[config.mk]
export PLATFORM = asap7
export DESIGN_NAME = ram_arbiter_flat
export DESIGN_NICKNAME = d
export VERILOG_FILES = /design/src/rtl/ram_pkg.sv /design/src/rtl/ram_arbiter_if.sv /design/src/rtl/rr_arb2.sv /design/src/rtl/ram_arbiter.sv /design/src/flat_wrapper.sv
export SDC_FILE = /design/constraint.sdc
export NUM_CORES = 1
export LEC_CHECK = 0
export BUFFER_PORTS_ARGS = -buffer_cell BUFx2_ASAP7_75t_R
export CAP_MARGIN = 20
export CORE_MARGIN = 1
export CORE_UTILIZATION = 31
export CORNER = TC
export DETAILED_ROUTE_END_ITERATION = 8
export PLACE_DENSITY = 0.8
export SYNTH_ARGS = -nofsm -noshare
export SYNTH_HDL_FRONTEND = slang
export SYNTH_SLANG_ARGS = --single-unit
[constraint.sdc]
# times in ps, capacitances in fF
create_clock -name i_clk -period 230 [get_ports i_clk]
set_clock_uncertainty 20 [all_clocks]
set_input_delay 11.5 -clock i_clk [delete_from_list [all_inputs] [get_ports i_clk]]
set_output_delay 11.5 -clock i_clk [all_outputs]
set_load 5 [all_outputs]
[src/rtl/ram_pkg.sv]
// Shared definitions for the two-port RAM arbiter: RAM geometry and the
// port identifier used for round-robin history and response ownership.
package ram_pkg;

  localparam int RAM_AW = 6;
  localparam int RAM_DW = 8;

  typedef enum logic {
    PORT_A = 1'b0,
    PORT_B = 1'b1
  } port_id_t;

  // The port that should win a tie, given the port that won last.
  function automatic port_id_t other_port(input port_id_t p);
    return (p == PORT_A) ? PORT_B : PORT_A;
  endfunction

endpackage

[src/rtl/ram_arbiter_if.sv]
// Bundle of client-side handshake signals (ports A and B) and the RAM-side
// bus. The arbiter uses the slave modport; the environment that models both
// clients and the RAM instance uses the master modport.
interface ram_arbiter_if #(
  parameter int AW = ram_pkg::RAM_AW,
  parameter int DW = ram_pkg::RAM_DW
);

  // client A
  logic          req_a;
  logic          we_a;
  logic [AW-1:0] addr_a;
  logic [DW-1:0] data_a;
  logic          gnt_a;
  logic          rvalid_a;
  logic [DW-1:0] rdata_a;

  // client B
  logic          req_b;
  logic          we_b;
  logic [AW-1:0] addr_b;
  logic [DW-1:0] data_b;
  logic          gnt_b;
  logic          rvalid_b;
  logic [DW-1:0] rdata_b;

  // RAM side
  logic [AW-1:0] ram_addr;
  logic [DW-1:0] ram_data;
  logic          ram_we;
  logic [DW-1:0] ram_q;

  modport slave (
    input  req_a, we_a, addr_a, data_a,
    input  req_b, we_b, addr_b, data_b,
    input  ram_q,
    output gnt_a, rvalid_a, rdata_a,
    output gnt_b, rvalid_b, rdata_b,
    output ram_addr, ram_data, ram_we
  );

  modport master (
    output req_a, we_a, addr_a, data_a,
    output req_b, we_b, addr_b, data_b,
    output ram_q,
    input  gnt_a, rvalid_a, rdata_a,
    input  gnt_b, rvalid_b, rdata_b,
    input  ram_addr, ram_data, ram_we
  );

endinterface

[src/rtl/rr_arb2.sv]
// Two-way round-robin grant. The LAST register remembers which port won
// the most recent grant; on a tie the other port wins, so continuous
// requests from both sides alternate strictly. Grants are combinational
// and forced low while reset is asserted.
module rr_arb2
  import ram_pkg::*;
(
  input  logic i_clk,
  input  logic i_rst_n,
  input  logic i_req_a,
  input  logic i_req_b,
  output logic o_gnt_a,
  output logic o_gnt_b
);

  port_id_t r_last;
  port_id_t w_tie_winner;
  logic     w_gnt_a;
  logic     w_gnt_b;

  assign w_tie_winner = other_port(r_last);

  // Grant decision: single requester always wins, tie goes to the port
  // that did not win last time.
  always_comb begin
    w_gnt_a = 1'b0;
    w_gnt_b = 1'b0;
    if (i_rst_n) begin
      if (i_req_a && i_req_b) begin
        w_gnt_a = (w_tie_winner == PORT_A);
        w_gnt_b = (w_tie_winner == PORT_B);
      end else begin
        w_gnt_a = i_req_a;
        w_gnt_b = i_req_b;
      end
    end
  end

  assign o_gnt_a = w_gnt_a;
  assign o_gnt_b = w_gnt_b;

  // History update: reset makes B the last winner so A takes the first tie;
  // idle cycles leave the history untouched.
  always_ff @(posedge i_clk or negedge i_rst_n) begin
    if (!i_rst_n) begin
      r_last <= PORT_B;
    end else if (w_gnt_a) begin
      r_last <= PORT_A;
    end else if (w_gnt_b) begin
      r_last <= PORT_B;
    end
  end

endmodule

[src/rtl/ram_arbiter.sv]
// Round-robin arbiter and sequencer placing two client masters onto one
// 64x8 single-port synchronous RAM. At most one access is issued per
// cycle; read data (valid the cycle after the address is issued) is routed
// back to whichever port issued the read.
//
// Optional build macro RAM_ARB_STATS_EN adds per-port completed-grant
// counters (o_gcnt_a / o_gcnt_b, wrapping 8-bit) and a synchronous clear
// input i_stats_clr that takes precedence over counting.
module ram_arbiter
  import ram_pkg::*;
#(
  parameter int AW = RAM_AW,
  parameter int DW = RAM_DW
) (
  input  logic          i_clk,
  input  logic          i_rst_n,
  ram_arbiter_if.slave  bus
`ifdef RAM_ARB_STATS_EN
  ,
  input  logic          i_stats_clr,
  output logic [7:0]    o_gcnt_a,
  output logic [7:0]    o_gcnt_b
`endif
);

  logic          w_gnt_a;
  logic          w_gnt_b;
  logic [AW-1:0] w_ram_addr;
  logic [DW-1:0] w_ram_data;
  logic          w_ram_we;
  logic          w_rd_issue;
  port_id_t      w_rd_owner;

  logic          r_rsp_valid;
  port_id_t      r_rsp_owner;
  logic          w_rvalid_a;
  logic          w_rvalid_b;

  rr_arb2 u_rr_arb2 (
    .i_clk   (i_clk),
    .i_rst_n (i_rst_n),
    .i_req_a (bus.req_a),
    .i_req_b (bus.req_b),
    .o_gnt_a (w_gnt_a),
    .o_gnt_b (w_gnt_b)
  );

  assign bus.gnt_a = w_gnt_a;
  assign bus.gnt_b = w_gnt_b;

  // RAM bus mux: winner's access on a granted cycle, all-zero when idle
  // (grants are already low during reset, so the bus is quiet then too).
  always_comb begin
    w_ram_addr = '0;
    w_ram_data = '0;
    w_ram_we   = 1'b0;
    if (w_gnt_a) begin
      w_ram_addr = bus.addr_a;
      w_ram_data = bus.data_a;
      w_ram_we   = bus.we_a;
    end else if (w_gnt_b) begin
      w_ram_addr = bus.addr_b;
      w_ram_data = bus.data_b;
      w_ram_we   = bus.we_b;
    end
  end

  assign bus.ram_addr = w_ram_addr;
  assign bus.ram_data = w_ram_data;
  assign bus.ram_we   = w_ram_we;

  // A read issued this cycle produces a response next cycle for its owner.
  assign w_rd_issue = (w_gnt_a && !bus.we_a) || (w_gnt_b && !bus.we_b);
  assign w_rd_owner = w_gnt_b ? PORT_B : PORT_A;

  // Response pipeline: one-cycle valid tagged with the issuing port; reset
  // drops any in-flight response.
  always_ff @(posedge i_clk or negedge i_rst_n) begin
    if (!i_rst_n) begin
      r_rsp_valid <= 1'b0;
      r_rsp_owner <= PORT_A;
    end else begin
      r_rsp_valid <= w_rd_issue;
      if (w_rd_issue) begin
        r_rsp_owner <= w_rd_owner;
      end
    end
  end

  assign w_rvalid_a = r_rsp_valid && (r_rsp_owner == PORT_A);
  assign w_rvalid_b = r_rsp_valid && (r_rsp_owner == PORT_B);

  assign bus.rvalid_a = w_rvalid_a;
  assign bus.rvalid_b = w_rvalid_b;
  assign bus.rdata_a  = w_rvalid_a ? bus.ram_q : '0;
  assign bus.rdata_b  = w_rvalid_b ? bus.ram_q : '0;

`ifdef RAM_ARB_STATS_EN
  logic [7:0] r_gcnt_a;
  logic [7:0] r_gcnt_b;

  // Completed-grant counters; clear wins over a same-cycle grant.
  always_ff @(posedge i_clk or negedge i_rst_n) begin
    if (!i_rst_n) begin
      r_gcnt_a <= '0;
      r_gcnt_b <= '0;
    end else if (i_stats_clr) begin
      r_gcnt_a <= '0;
      r_gcnt_b <= '0;
    end else begin
      if (w_gnt_a) begin
        r_gcnt_a <= r_gcnt_a + 8'd1;
      end
      if (w_gnt_b) begin
        r_gcnt_b <= r_gcnt_b + 8'd1;
      end
    end
  end

  assign o_gcnt_a = r_gcnt_a;
  assign o_gcnt_b = r_gcnt_b;
`endif

endmodule

[src/flat_wrapper.sv]
// flat-port wrapper written by rule: the top's interface ports become plain ports
module ram_arbiter_flat import ram_pkg::*;
#(
  parameter int AW = RAM_AW,
  parameter int DW = RAM_DW
)
  (i_clk, i_rst_n, bus_req_a, bus_we_a, bus_addr_a, bus_data_a, bus_req_b, bus_we_b, bus_addr_b, bus_data_b, bus_ram_q, bus_gnt_a, bus_rvalid_a, bus_rdata_a, bus_gnt_b, bus_rvalid_b, bus_rdata_b, bus_ram_addr, bus_ram_data, bus_ram_we);
  ram_arbiter_if #(.AW(AW), .DW(DW)) bus_i ();
  input  logic i_clk;
  input  logic i_rst_n;
  input wire logic [$bits(bus_i.req_a)-1:0] bus_req_a;
  input wire logic [$bits(bus_i.we_a)-1:0] bus_we_a;
  input wire logic [$bits(bus_i.addr_a)-1:0] bus_addr_a;
  input wire logic [$bits(bus_i.data_a)-1:0] bus_data_a;
  input wire logic [$bits(bus_i.req_b)-1:0] bus_req_b;
  input wire logic [$bits(bus_i.we_b)-1:0] bus_we_b;
  input wire logic [$bits(bus_i.addr_b)-1:0] bus_addr_b;
  input wire logic [$bits(bus_i.data_b)-1:0] bus_data_b;
  input wire logic [$bits(bus_i.ram_q)-1:0] bus_ram_q;
  output wire logic [$bits(bus_i.gnt_a)-1:0] bus_gnt_a;
  output wire logic [$bits(bus_i.rvalid_a)-1:0] bus_rvalid_a;
  output wire logic [$bits(bus_i.rdata_a)-1:0] bus_rdata_a;
  output wire logic [$bits(bus_i.gnt_b)-1:0] bus_gnt_b;
  output wire logic [$bits(bus_i.rvalid_b)-1:0] bus_rvalid_b;
  output wire logic [$bits(bus_i.rdata_b)-1:0] bus_rdata_b;
  output wire logic [$bits(bus_i.ram_addr)-1:0] bus_ram_addr;
  output wire logic [$bits(bus_i.ram_data)-1:0] bus_ram_data;
  output wire logic [$bits(bus_i.ram_we)-1:0] bus_ram_we;
  assign bus_i.req_a = bus_req_a;
  assign bus_i.we_a = bus_we_a;
  assign bus_i.addr_a = bus_addr_a;
  assign bus_i.data_a = bus_data_a;
  assign bus_i.req_b = bus_req_b;
  assign bus_i.we_b = bus_we_b;
  assign bus_i.addr_b = bus_addr_b;
  assign bus_i.data_b = bus_data_b;
  assign bus_i.ram_q = bus_ram_q;
  assign bus_gnt_a = bus_i.gnt_a;
  assign bus_rvalid_a = bus_i.rvalid_a;
  assign bus_rdata_a = bus_i.rdata_a;
  assign bus_gnt_b = bus_i.gnt_b;
  assign bus_rvalid_b = bus_i.rvalid_b;
  assign bus_rdata_b = bus_i.rdata_b;
  assign bus_ram_addr = bus_i.ram_addr;
  assign bus_ram_data = bus_i.ram_data;
  assign bus_ram_we = bus_i.ram_we;
  ram_arbiter #(.AW(AW), .DW(DW)) u_core (.i_clk(i_clk), .i_rst_n(i_rst_n), .bus(bus_i));
endmodule
Word-level counts from Yosys, hierarchy flattened
Cells that the tools add are included.
{ "word_totals": {"reg_bits": 3, "input_bits": 42, "output_inout_bits": 35, "word_cells": 29} }
{ "classes": {"mux": 16, "bitwise": 1, "n_reduce_logical": 9} }
{ "op_table": {"columns": ["operator", "n"], "rows": [
  ["$mux W8", 4],
  ["$mux W6", 2],
  ["$mux W1", 10],
  ["$logic_and A1 B1 Y1", 5],
  ["$logic_not A1 Y1", 2],
  ["$reduce_bool A2 Y1", 1],
  ["$logic_or A1 B1 Y1", 1],
  ["$not A1 Y1", 1]
]} }

Depth between registers and ports, before layout
Gate-level depths: netlist of run 1.
{ "depth": {"ltp_word": 5, "mapped_depth": 5, "ltp_nobuf": 4} }

Hierarchy
From an unflattened synthesis of run 1, not the netlist that was laid out.
{ "unflattened": {"cells_unflattened": 59, "hier_area_um2": 6.765} }
{ "by_module_without_submodules": {"columns": ["mod", "n_inst", "cells_each", "area_per_inst_um2", "seq_area_each_um2"], "rows": [
  ["ram_arbiter", 1, 50, 5.701, 0.758],
  ["rr_arb2", 1, 9, 1.064, 0.379]
]} }

Worst setup path after synthesis of run 1
Ideal clock, no wire load.
{ "synth_timing": {"path_type": "reg2out", "startpoint": "reg u_core.u_rr_arb2.r_last", "endpoint": "out bus_ram_addr[0]", "arrival_ps": 174.6, "required_time_ps": 198.5, "path_slack_ps": 23.9, "stages_incl_launch_ff": 5, "path_buffers": 1, "cell_sequence": "DFFASRHQNx1 AO21x2 INVx3 BUFx12f AO22x2"} }
{ "synth_via": {"elab_cells_between_ends": 7, "classes_between": "mux: 7"} }
{ "synth_lines": {"columns": ["element", "line", "text"], "rows": [
  ["start: declaration", "rr_arb2.sv:16", "port_id_t r_last;"],
  ["start signal: assignment", "rr_arb2.sv:46", "r_last <= PORT_B;"],
  ["start signal: assignment", "rr_arb2.sv:48", "r_last <= PORT_A;"],
  ["start signal: assignment", "rr_arb2.sv:50", "r_last <= PORT_B;"],
  ["$mux W1", "rr_arb2.sv:29", "if (i_req_a && i_req_b) begin"],
  ["$mux W1", "rr_arb2.sv:28", "if (i_rst_n) begin"],
  ["named net bus_gnt_a", "flat_wrapper.sv:20", "output wire logic [$bits(bus_i.gnt_a)-1:0] bus_gnt_a;"],
  ["$mux W6", "ram_arbiter.sv:57", "if (w_gnt_a) begin"],
  ["end: declaration", "flat_wrapper.sv:26", "output wire logic [$bits(bus_i.ram_addr)-1:0] bus_ram_addr;"]
]} }
The timed path passes the listed nets, and every way through them passes these cells.

Final worst setup path of run 1
{ "layout_timing": {"startpoint": "reg u_core.u_rr_arb2.r_last", "endpoint": "out bus_ram_addr[3]"} }
{ "layout_via": {"elab_chain_len": 5, "elab_cells_between_ends": 7, "classes_between": "mux: 7"} }
{ "layout_rtl": {"columns": ["element", "line", "text"], "rows": [
  ["$mux W1", "ram_pkg.sv:15", "return (p == PORT_A) ? PORT_B : PORT_A;"],
  ["$mux W1", "rr_arb2.sv:29", null],
  ["$mux W1", "rr_arb2.sv:28", null],
  ["$mux W6", "ram_arbiter.sv:61", "end else if (w_gnt_b) begin"],
  ["$mux W6 *", "ram_arbiter.sv:57", null]
]} }
Every way passes the cells marked *; elsewhere a longest branch is shown, timed or not.

==> results by stage, run 1 <==
Outcome:
- The run finished, with violations left.
- The final reports fail on negative setup slack.

Clock tree:
- The clock passes through at most 2 buffers.
- The cell chosen for the clock root is BUFx2_ASAP7_75t_R.
- The clock transition time at the flip-flop clock pins of the worst setup and hold paths is 11 ps.
- The number of sinks driven by the clock tree is 3.
- The insertion delay of the later-clocked pin in the worst-skew pair is 35 ps.
- The CTS tree is done.
- The H-tree depth reported by CTS is 1.
- The CTS buffer count is 3.

Critical path:
- STA classifies the critical path startpoint as a flip-flop.
- In this design, the largest share of critical-path delay is due to compound AO/OA/AOI/OAI gates.
- The signal arrival time at the worst endpoint is 211 ps.
- Among all stages on the critical path, the largest delay is contributed by DFFASRHQNx1_ASAP7_75t_R.
- The largest driver fanout on the critical path is 8.
- On the worst path, the slowest cell contributes a delay of 64 ps.
- The worst setup path is of the reg2out kind.
- Traced cell by cell, the critical path runs through BUFx3 -> OA21x2 -> AO22x2 -> BUFx6f.
- At the worst endpoint, the required time is 199 ps.
- Together, buffers and inverters on the worst path number 2.
- The endpoint class of the critical path is an output port.

Placed design:
- Input and output buffers added on the ports amount to 76.
- The post-DP HPWL is 225 µm.
- Summing all placed instances gives a cell area of 12.8 µm².
- The number of instances in the placed design is 163.
- At the end of routability-driven placement, the weighted congestion stood at 0.550.
- The post-placement setup slack is 9.30 ps.

Detailed routing:
- Dividing the detail-routed wire length by the instance count gives 1.63 µm.
- After the first detailed-routing iteration, the DRC count stood at 0.
- The antenna violation net count after detailed routing is 0.
- In the routed design, unresolved DRC markers number 0.
- For this run, the detailed router's first-pass iteration total came to 1.
- The detailed router placed 967 vias in this run.
- After detailed routing, the number of vias per cell comes to 5.31.
- The overall routed net length is 297 µm.

Timing:
- For the pin with the worst max-slew slack, the measured transition is 43.1 ps.
- The final hold violation count is 0.
- The slack of the critical path is -12.7 ps.
- Setup repair after global routing could not meet its margin everywhere.
- The total of endpoints with negative setup slack in the final report is 15.
- The final critical path time including I/O delays and setup is 243 ps.
- The final number of max-transition violations is 0.
- The fraction of the cycle the final worst path needs is 106%.
- Derived from the worst setup path, the maximum achievable clock frequency is 4120 MHz.
- The headroom to the max-slew limit is 86.5%.

Global routing:
- In the global route stage, M3 resource usage came out at 14.9%.
- Summed over all layers, the global routing overflow is 0.
- Global routing used 14.3% of the available M2 tracks.
- In this run the most used layer during global routing was M3.
- The overall routing resource usage is 8.18%.
- The number of global-route vias before repair is 982.
- In the global route stage, M4 resource usage came out at 6.47%.
- The first global-routing pass estimated 451 µm of wire.
- Entering global routing, the biggest net connects 11 pins.

Power and ir drop:
- The total power is 140 µW.
- Of the total power, the clock network draws 18.8%.
- The areal power density over the cells is 9050 mW/mm².
- The leakage power total is 16.4 nW.
- The power spent charging and discharging nets is 58.7 µW.
- Of the total power, the share spent switching nets is 42.0%.
- The sequential fraction of design power is 13.4%.
- The internal power consumption is 81.1 µW.
- The maximum VDD drop is 2870 µV.
- The fraction of power consumed by combinational cells is 67.8%.

Logic synthesis:
- The average instance area after synthesis is 0.120 µm².
- The synthesized area is 6.62 µm².
- For this run, the number of Yosys warnings is 1.
- The register bit count reported by yosys is 3.
- Summing the sequential cell areas from Yosys gives 17.2% of the chip area.
- The gate count of the mapped netlist is 55.
- The number of library cell types mapped by synthesis is 20.

Flow run:
- The number of max-cap violations is 0.

Layout:
- Once layout is complete, the utilization of the core stands at 77.9%.
- The number of diodes added for antenna fixing is 0.
- The post-route netlist has 84.7% of its cells at a drive strength greater than 1.
- Once layout is done, the placed cells without fillers occupy 15.4 µm².
- The fill cell total of the finished layout is 117.
- The filler-free cell count of the finished design is 182.
- The layout overhead on the synthesized area is 133%.
- The number of nets in the layout is 193.

Min path:
- The path class of the tightest hold or removal check is in2async.

Floorplan:
- The placeable core area is 19.8 µm².
- The total number of placement rows is 16.
- The die is 6.62 µm tall.
- During I/O placement, the number of pins put on the boundary was 77.
- The full die area is 43.8 µm².
- The floorplan step set the die width to 6.62 µm.
- The initial core utilization is 33.4%.
-- per-stage QoR --
stage	hold WS [ps]	setup TNS [ps]
6_report	1.57	-125
5_1_grt	1.86	-198
4_1_cts	0.366	-227
3_5_place_dp	-10.8	0
3_3_place_gp	-11.0	0
2_1_floorplan	-35.2	0
-- path summary, 6_finish.rpt --
kind / start / to / slack [ps] / cells after the start
worst min-delay path: i_rst_n / u_core.r_rsp_valid / 2 / 4
worst min register to register: u_core.r_rsp_owner / u_core.r_rsp_owner / 88 / 3
worst max register to register: u_core.u_rr_arb2.r_last / u_core.r_rsp_owner / 17 / 5
min in group i_clk: bus_we_a / u_core.r_rsp_valid / 4 / 4
worst max-delay path: u_core.u_rr_arb2.r_last / bus_ram_addr[3] / -13 / 4
max in group asynchronous: i_rst_n / u_core.r_rsp_owner / 148 / 5
-- repair_timing --
action | CTS | global route
endpoints found under the hold margin | 6 | 1
setup buffers | 3 | 1
hold buffers | 7 | 1
gates resized for setup | 35 | 17
endpoints found under the setup margin | 16 | 28
pin swaps | 2 | 10
gates cloned | 2 | 1
-- logic make-up after synthesis --
kind of cell           count (synthesis)  share of synthesized area, %
buffers and inverters                  9                          11.7
other                                  1                         0.661
AND/OR/NAND/NOR                       20                          27.3
AO/OA/AOI/OAI                         22                          43.2
flip-flops                             3                          17.2
-- layer usage --
layer | routed length [µm] | part of all wire [%]
M2 | 91 | 31
M3 | 119 | 40
M4 | 59 | 20
M5 | 27 | 9.1
M6 | 0 | 0
M7 | 0 | 0
-- Yosys cell counts --
library cell | instances | area [µm²]
OA22x2_ASAP7_75t_R | 1 | 0.146
INVx3_ASAP7_75t_R | 1 | 0.0729
AO22x1_ASAP7_75t_R | 6 | 0.787
AND2x2_ASAP7_75t_R | 9 | 0.787
INVx1_ASAP7_75t_R | 5 | 0.219
OA21x2_ASAP7_75t_R | 1 | 0.102
DFFASRHQNx1_ASAP7_75t_R | 3 | 1.14
AOI21x1_ASAP7_75t_R | 1 | 0.117
AO21x1_ASAP7_75t_R | 2 | 0.175
NAND2x1_ASAP7_75t_R | 1 | 0.0875
AO21x2_ASAP7_75t_R | 1 | 0.102
BUFx2_ASAP7_75t_R | 1 | 0.0729
OA211x2_ASAP7_75t_R | 1 | 0.117
AND3x1_ASAP7_75t_R | 8 | 0.700
AO22x2_ASAP7_75t_R | 9 | 1.31
NOR2x1_ASAP7_75t_R | 1 | 0.0875
BUFx6f_ASAP7_75t_R | 1 | 0.146
TIEHIx1_ASAP7_75t_R | 1 | 0.0437
AND2x4_ASAP7_75t_R | 1 | 0.146
BUFx12f_ASAP7_75t_R | 1 | 0.262
-- final cells by class --
class                           count  area [µm²]  share of cell area [%]
Timing Repair inverter              2       0.131                   0.850
Tie cell                            3       0.131                   0.850
Multi-Input combinational cell     43        4.90                    31.7
Clock buffer                        4       0.292                    1.89
Sequential cell                     3        1.14                    7.37
Timing Repair Buffer               89        7.60                    49.2
Tap cell                           32       0.933                    6.04
Inverter                            6       0.321                    2.08
-- sequential cells by signal (all words and copies together) (netlist names) --
register	flops
u_core.r_rsp_owner	1
u_core.u_rr_arb2.r_last	1
u_core.r_rsp_valid	1
-- power by group through the flow --
stage,sequential (mW),combinational [mW],clock (mW)
final,0.0187,0.0948,0.0263
after CTS,0.0184,0.0885,0.0264
after global routing,0.0188,0.0975,0.0275
after global placement,0.0187,0.0733,0
after floorplan,0.0185,0.0480,0
after detailed placement,0.0188,0.0739,0
-- placed cells by master (no fill, tap or decap), drive strengths merged --
master,instances
AND2,10
AND3,8
AO21,3
AO22,15
AOI21,1
BUF,93
DFFASRHQN,3
INV,8
NAND2,1
NOR2,1
OA21,2
OA211,1
OA22,1
TIEHI,3
-- worst register-to-register path: cells and delay by family, from the launching register on --
family / cells / stage delay [ps]
DFF: 1 / 64
buffers and inverters: 3 / 64
AOI/OAI and AO/OA: 2 / 60
Note: power is estimated with default switching activity, not from simulation.
==> run 2: changes to the inputs <==
BUFFER_PORTS_ARGS = -buffer_cell BUFx4_ASAP7_75t_R   (was -buffer_cell BUFx2_ASAP7_75t_R)
==> run 2 against run 1 <==
Effect of this change:
- maximum frequency decreased by 2.9%
- die area unchanged
- sequential power increased by 3%
- worst setup slack got worse by 7.2 ps
- register-to-register slack got worse by 2 ps
- final area increased by 9.4%
- combinational power increased by 7%
- clock power about the same
- largest power group unchanged
- the run still ends with negative setup slack unresolved
==> results by stage, run 2 (synthesized netlist as in run 1, its figures left out) <==
Detailed routing:
- The detail-routed via count per cell is 5.45 (+2.6%).
- The post-route DRC violation count came to 0 (unchanged).
- The detail-routed net length per standard cell is 1.75 µm (+7.3%).
- The length of the first detailed-routing pass in iterations is 2 (+1).
- The total vias in the final route was 965 (-0.21%).
- The routed wire length on M3 is 123 µm (+3.4%).
- The overall routed net length was 310 µm (+4.4%).
- The iteration-0 DRC count of the detailed router is 12 (+12).
- The antenna violation net count after detailed routing is 0 (unchanged).
- The M4 wirelength from detailed routing is 55 µm (-6.8%).
- The highest metal layer with signal wires is M5.
- The M2 wire length was 108 µm (+19%).

Outcome:
- The final reports fail on negative setup slack.
- The run finished, with violations left.

Timing:
- Setup repair after global routing could not meet its margin everywhere.
- The slack of the critical path is -19.9 ps (-7.17 ps).
- The headroom to the max-slew limit is 85.4% (-1.1 points).
- The maximum frequency from static timing analysis was 4000 MHz (-2.9%).
- The final number of max-transition violations is 0 (unchanged).
- The final critical path time including I/O delays and setup was 250 ps (+7.17 ps).
- The fraction of the cycle the final worst path needs is 109% (+3.1 points).
- The total of endpoints with negative setup slack in the final report is 16 (+1).
- The final hold violation count came to 0 (unchanged).
- The transition time at the pin with the least slew margin is 46.6 ps (+3.46 ps).

Critical path:
- The critical path is of the reg2out type.
- The signal arrival time at the worst endpoint is 218 ps (+7 ps).
- The worst setup path is launched from a flip-flop.
- STA classifies the critical path endpoint as an output port.
- The slack of the worst reg-to-reg path is 15 ps (-2 ps).
- The critical path starts at u_core.u_rr_arb2.r_last.
- The launch instance of the worst register-to-register path is u_core.u_rr_arb2.r_last.
- The data required time of the worst path is 199 ps (about the same).
- The largest driver fanout on the critical path is 8 (unchanged).

Layout:
- The post-route core utilization came to 85.2% (+7.4 points).
- The number of diodes added for antenna fixing is 0 (unchanged).
- The most common library cell in the layout ignoring fill and taps is BUFx4_ASAP7_75t_R.
- The proportion of layout cells with a drive suffix above 1 is 84.8% (+0.16 points).
- The area of all placed cells without fillers was 16.9 µm² (+9.4%).
- The top cell types in the final layout, fill and taps aside, are 61 x BUFx4_ASAP7_75t_R, 15 x AO22x2_ASAP7_75t_R, 15 x BUFx6f_ASAP7_75t_R, 9 x AND2x2_ASAP7_75t_R, 9 x BUFx2_ASAP7_75t_R.
- The filler-free cell count of the finished design is 177 (-2.7%).
- The number of nets in the layout is 188 (-2.6%).
- The largest registers in the layout are u_core.r_rsp_owner x1, u_core.r_rsp_valid x1, u_core.u_rr_arb2.r_last x1.
- Relative to the synthesized area, the layout overhead comes to 155%.
- The fill cell total of the finished layout came to 90 (-23%).

Clock tree:
- The insertion delay of the later-clocked pin in the worst-skew pair is 35 ps (about the same).
- The number of sinks driven by the clock tree is 3 (unchanged).
- The tree is rooted in a BUFx2_ASAP7_75t_R.
- The CTS buffer count is 3 (unchanged).
- The CTS tree is done.
- The clock transition time at the flip-flop clock pins of the worst setup and hold paths is 11 ps (about the same).
- The deepest clock path buffer count is 2 (unchanged).
- The H-tree depth reported by CTS is 1 (unchanged).

Global routing:
- The overall routing resource usage is 8.68% (+0.50 points).
- The first-pass GRT wire length came to 469 µm (+4.0%).
- The maximum number of pins on one net before global-route repair is 11 (unchanged).
- The number of global-route vias before repair is 977 (-0.51%).
- The global route total overflow is 0 (unchanged).

Placed design:
- The number of instances in the placed design is 163 (unchanged).
- The total cell area at the placement stage is 15.0 µm² (+17%).
- The post-DP HPWL was 231 µm (+2.9%).
- The count of input and output buffers is 76 (unchanged).
- The final RePlAce weighted congestion is 0.543 (-1.3%).

Floorplan:
- The total number of placement rows is 16 (unchanged).
- The number of top-level pins is 77 (unchanged).
- The die width is 6.62 µm (unchanged).
- The die height is 6.62 µm (unchanged).
- The full die area is 43.8 µm² (unchanged).
- The initial core utilization is 33.4% (unchanged).
- The placeable core area is 19.8 µm² (unchanged).

Flow run:
- The number of max-cap violations is 0 (unchanged).

Power and ir drop:
- The maximum VDD drop is 3170 µV (+10%).
- The leakage power total was 20.0 nW (+22%).
- The total power was 147 µW (+4.9%).
- The areal power density over the cells is 8670 mW/mm² (-4.2%).

Min path:
- The worst hold path class is in2async.
==> run 2: cell count changes in the layout (fill, tap and decap cells not counted) <==
cell	before	now
BUFx2_ASAP7_75t_R	73	9
BUFx4_ASAP7_75t_R	0	61
BUFx3_ASAP7_75t_R	6	3
AO22x1_ASAP7_75t_R	1	0
AO22x2_ASAP7_75t_R	14	15
BUFx6f_ASAP7_75t_R	14	15
==> run 2: worst paths after layout <==
check                                     endpoint  depth (start not counted)
max                                bus_ram_data[4]                          4
max reg2reg                     u_core.r_rsp_valid                          4
min in group i_clk         u_core.u_rr_arb2.r_last                          3
min reg2reg                u_core.u_rr_arb2.r_last                          3
min                             u_core.r_rsp_owner                          4
max in group asynchronous  u_core.u_rr_arb2.r_last                          4
==> run 2: where the power goes <==
part	leakage, nW	total [mW]	internal, mW	switching, mW
Clock	0.273	0.0260	0.0173	0.00871
Combinational	19.2	0.101	0.0555	0.0457
Sequential	0.509	0.0193	0.0160	0.00335
Total	20.0	0.147	0.0888	0.0577
==> run 2: worst max-delay path, cell delays in order (launching register included) <==
cell and delay, ps:
DFFASRHQNx1_ASAP7_75t_R 73, AO21x2_ASAP7_75t_R 45, INVx3_ASAP7_75t_R 19, AO22x2_ASAP7_75t_R 26
BUFx6f_ASAP7_75t_R 19
==> run 2: layout make-up <==
class / instances / area [µm²] / area share, %
multi-input combinational: 43 / 4.91 / 29.1
timing repair buffer: 84 / 9.04 / 53.5
sequential: 3 / 1.14 / 6.73
tap: 32 / 0.933 / 5.52
timing repair inverter: 2 / 0.131 / 0.777
clock buffer: 4 / 0.292 / 1.73
tie: 3 / 0.131 / 0.777
inverter: 6 / 0.321 / 1.90
==> run 2: stage by stage <==
stage	hold WS, ps	setup slack [ps]	setup TNS (ps)
2_1_floorplan	-35.2	23.9	0
4_1_cts	4.42	-19.6	-273
6_report	4.66	-19.9	-259
3_5_place_dp	-8.11	8.39	0
3_3_place_gp	-8.20	10.6	0
5_1_grt	5.02	-26.3	-358
==> run 2: repair_timing <==
| item | in CTS | in global routing |
|---|---|---|
| resized for setup | 36 | 4 |
| setup endpoints to repair | 21 | 24 |
| pin swaps | 14 | 6 |
| setup buffers | 2 | 0 |
| gates cloned | 3 | 0 |
| hold buffers | 5 | 0 |
| hold endpoints to repair | 6 | 0 |
==> run 2: metal layers <==
metal  global-route usage [%]  vias to the layer above
M4                       6.18                       27
M1                          -                      380
M2                       17.5                      466
M6                          0                        0
M3                       15.3                       92
M5                       4.02                        0
M7                          0                        -
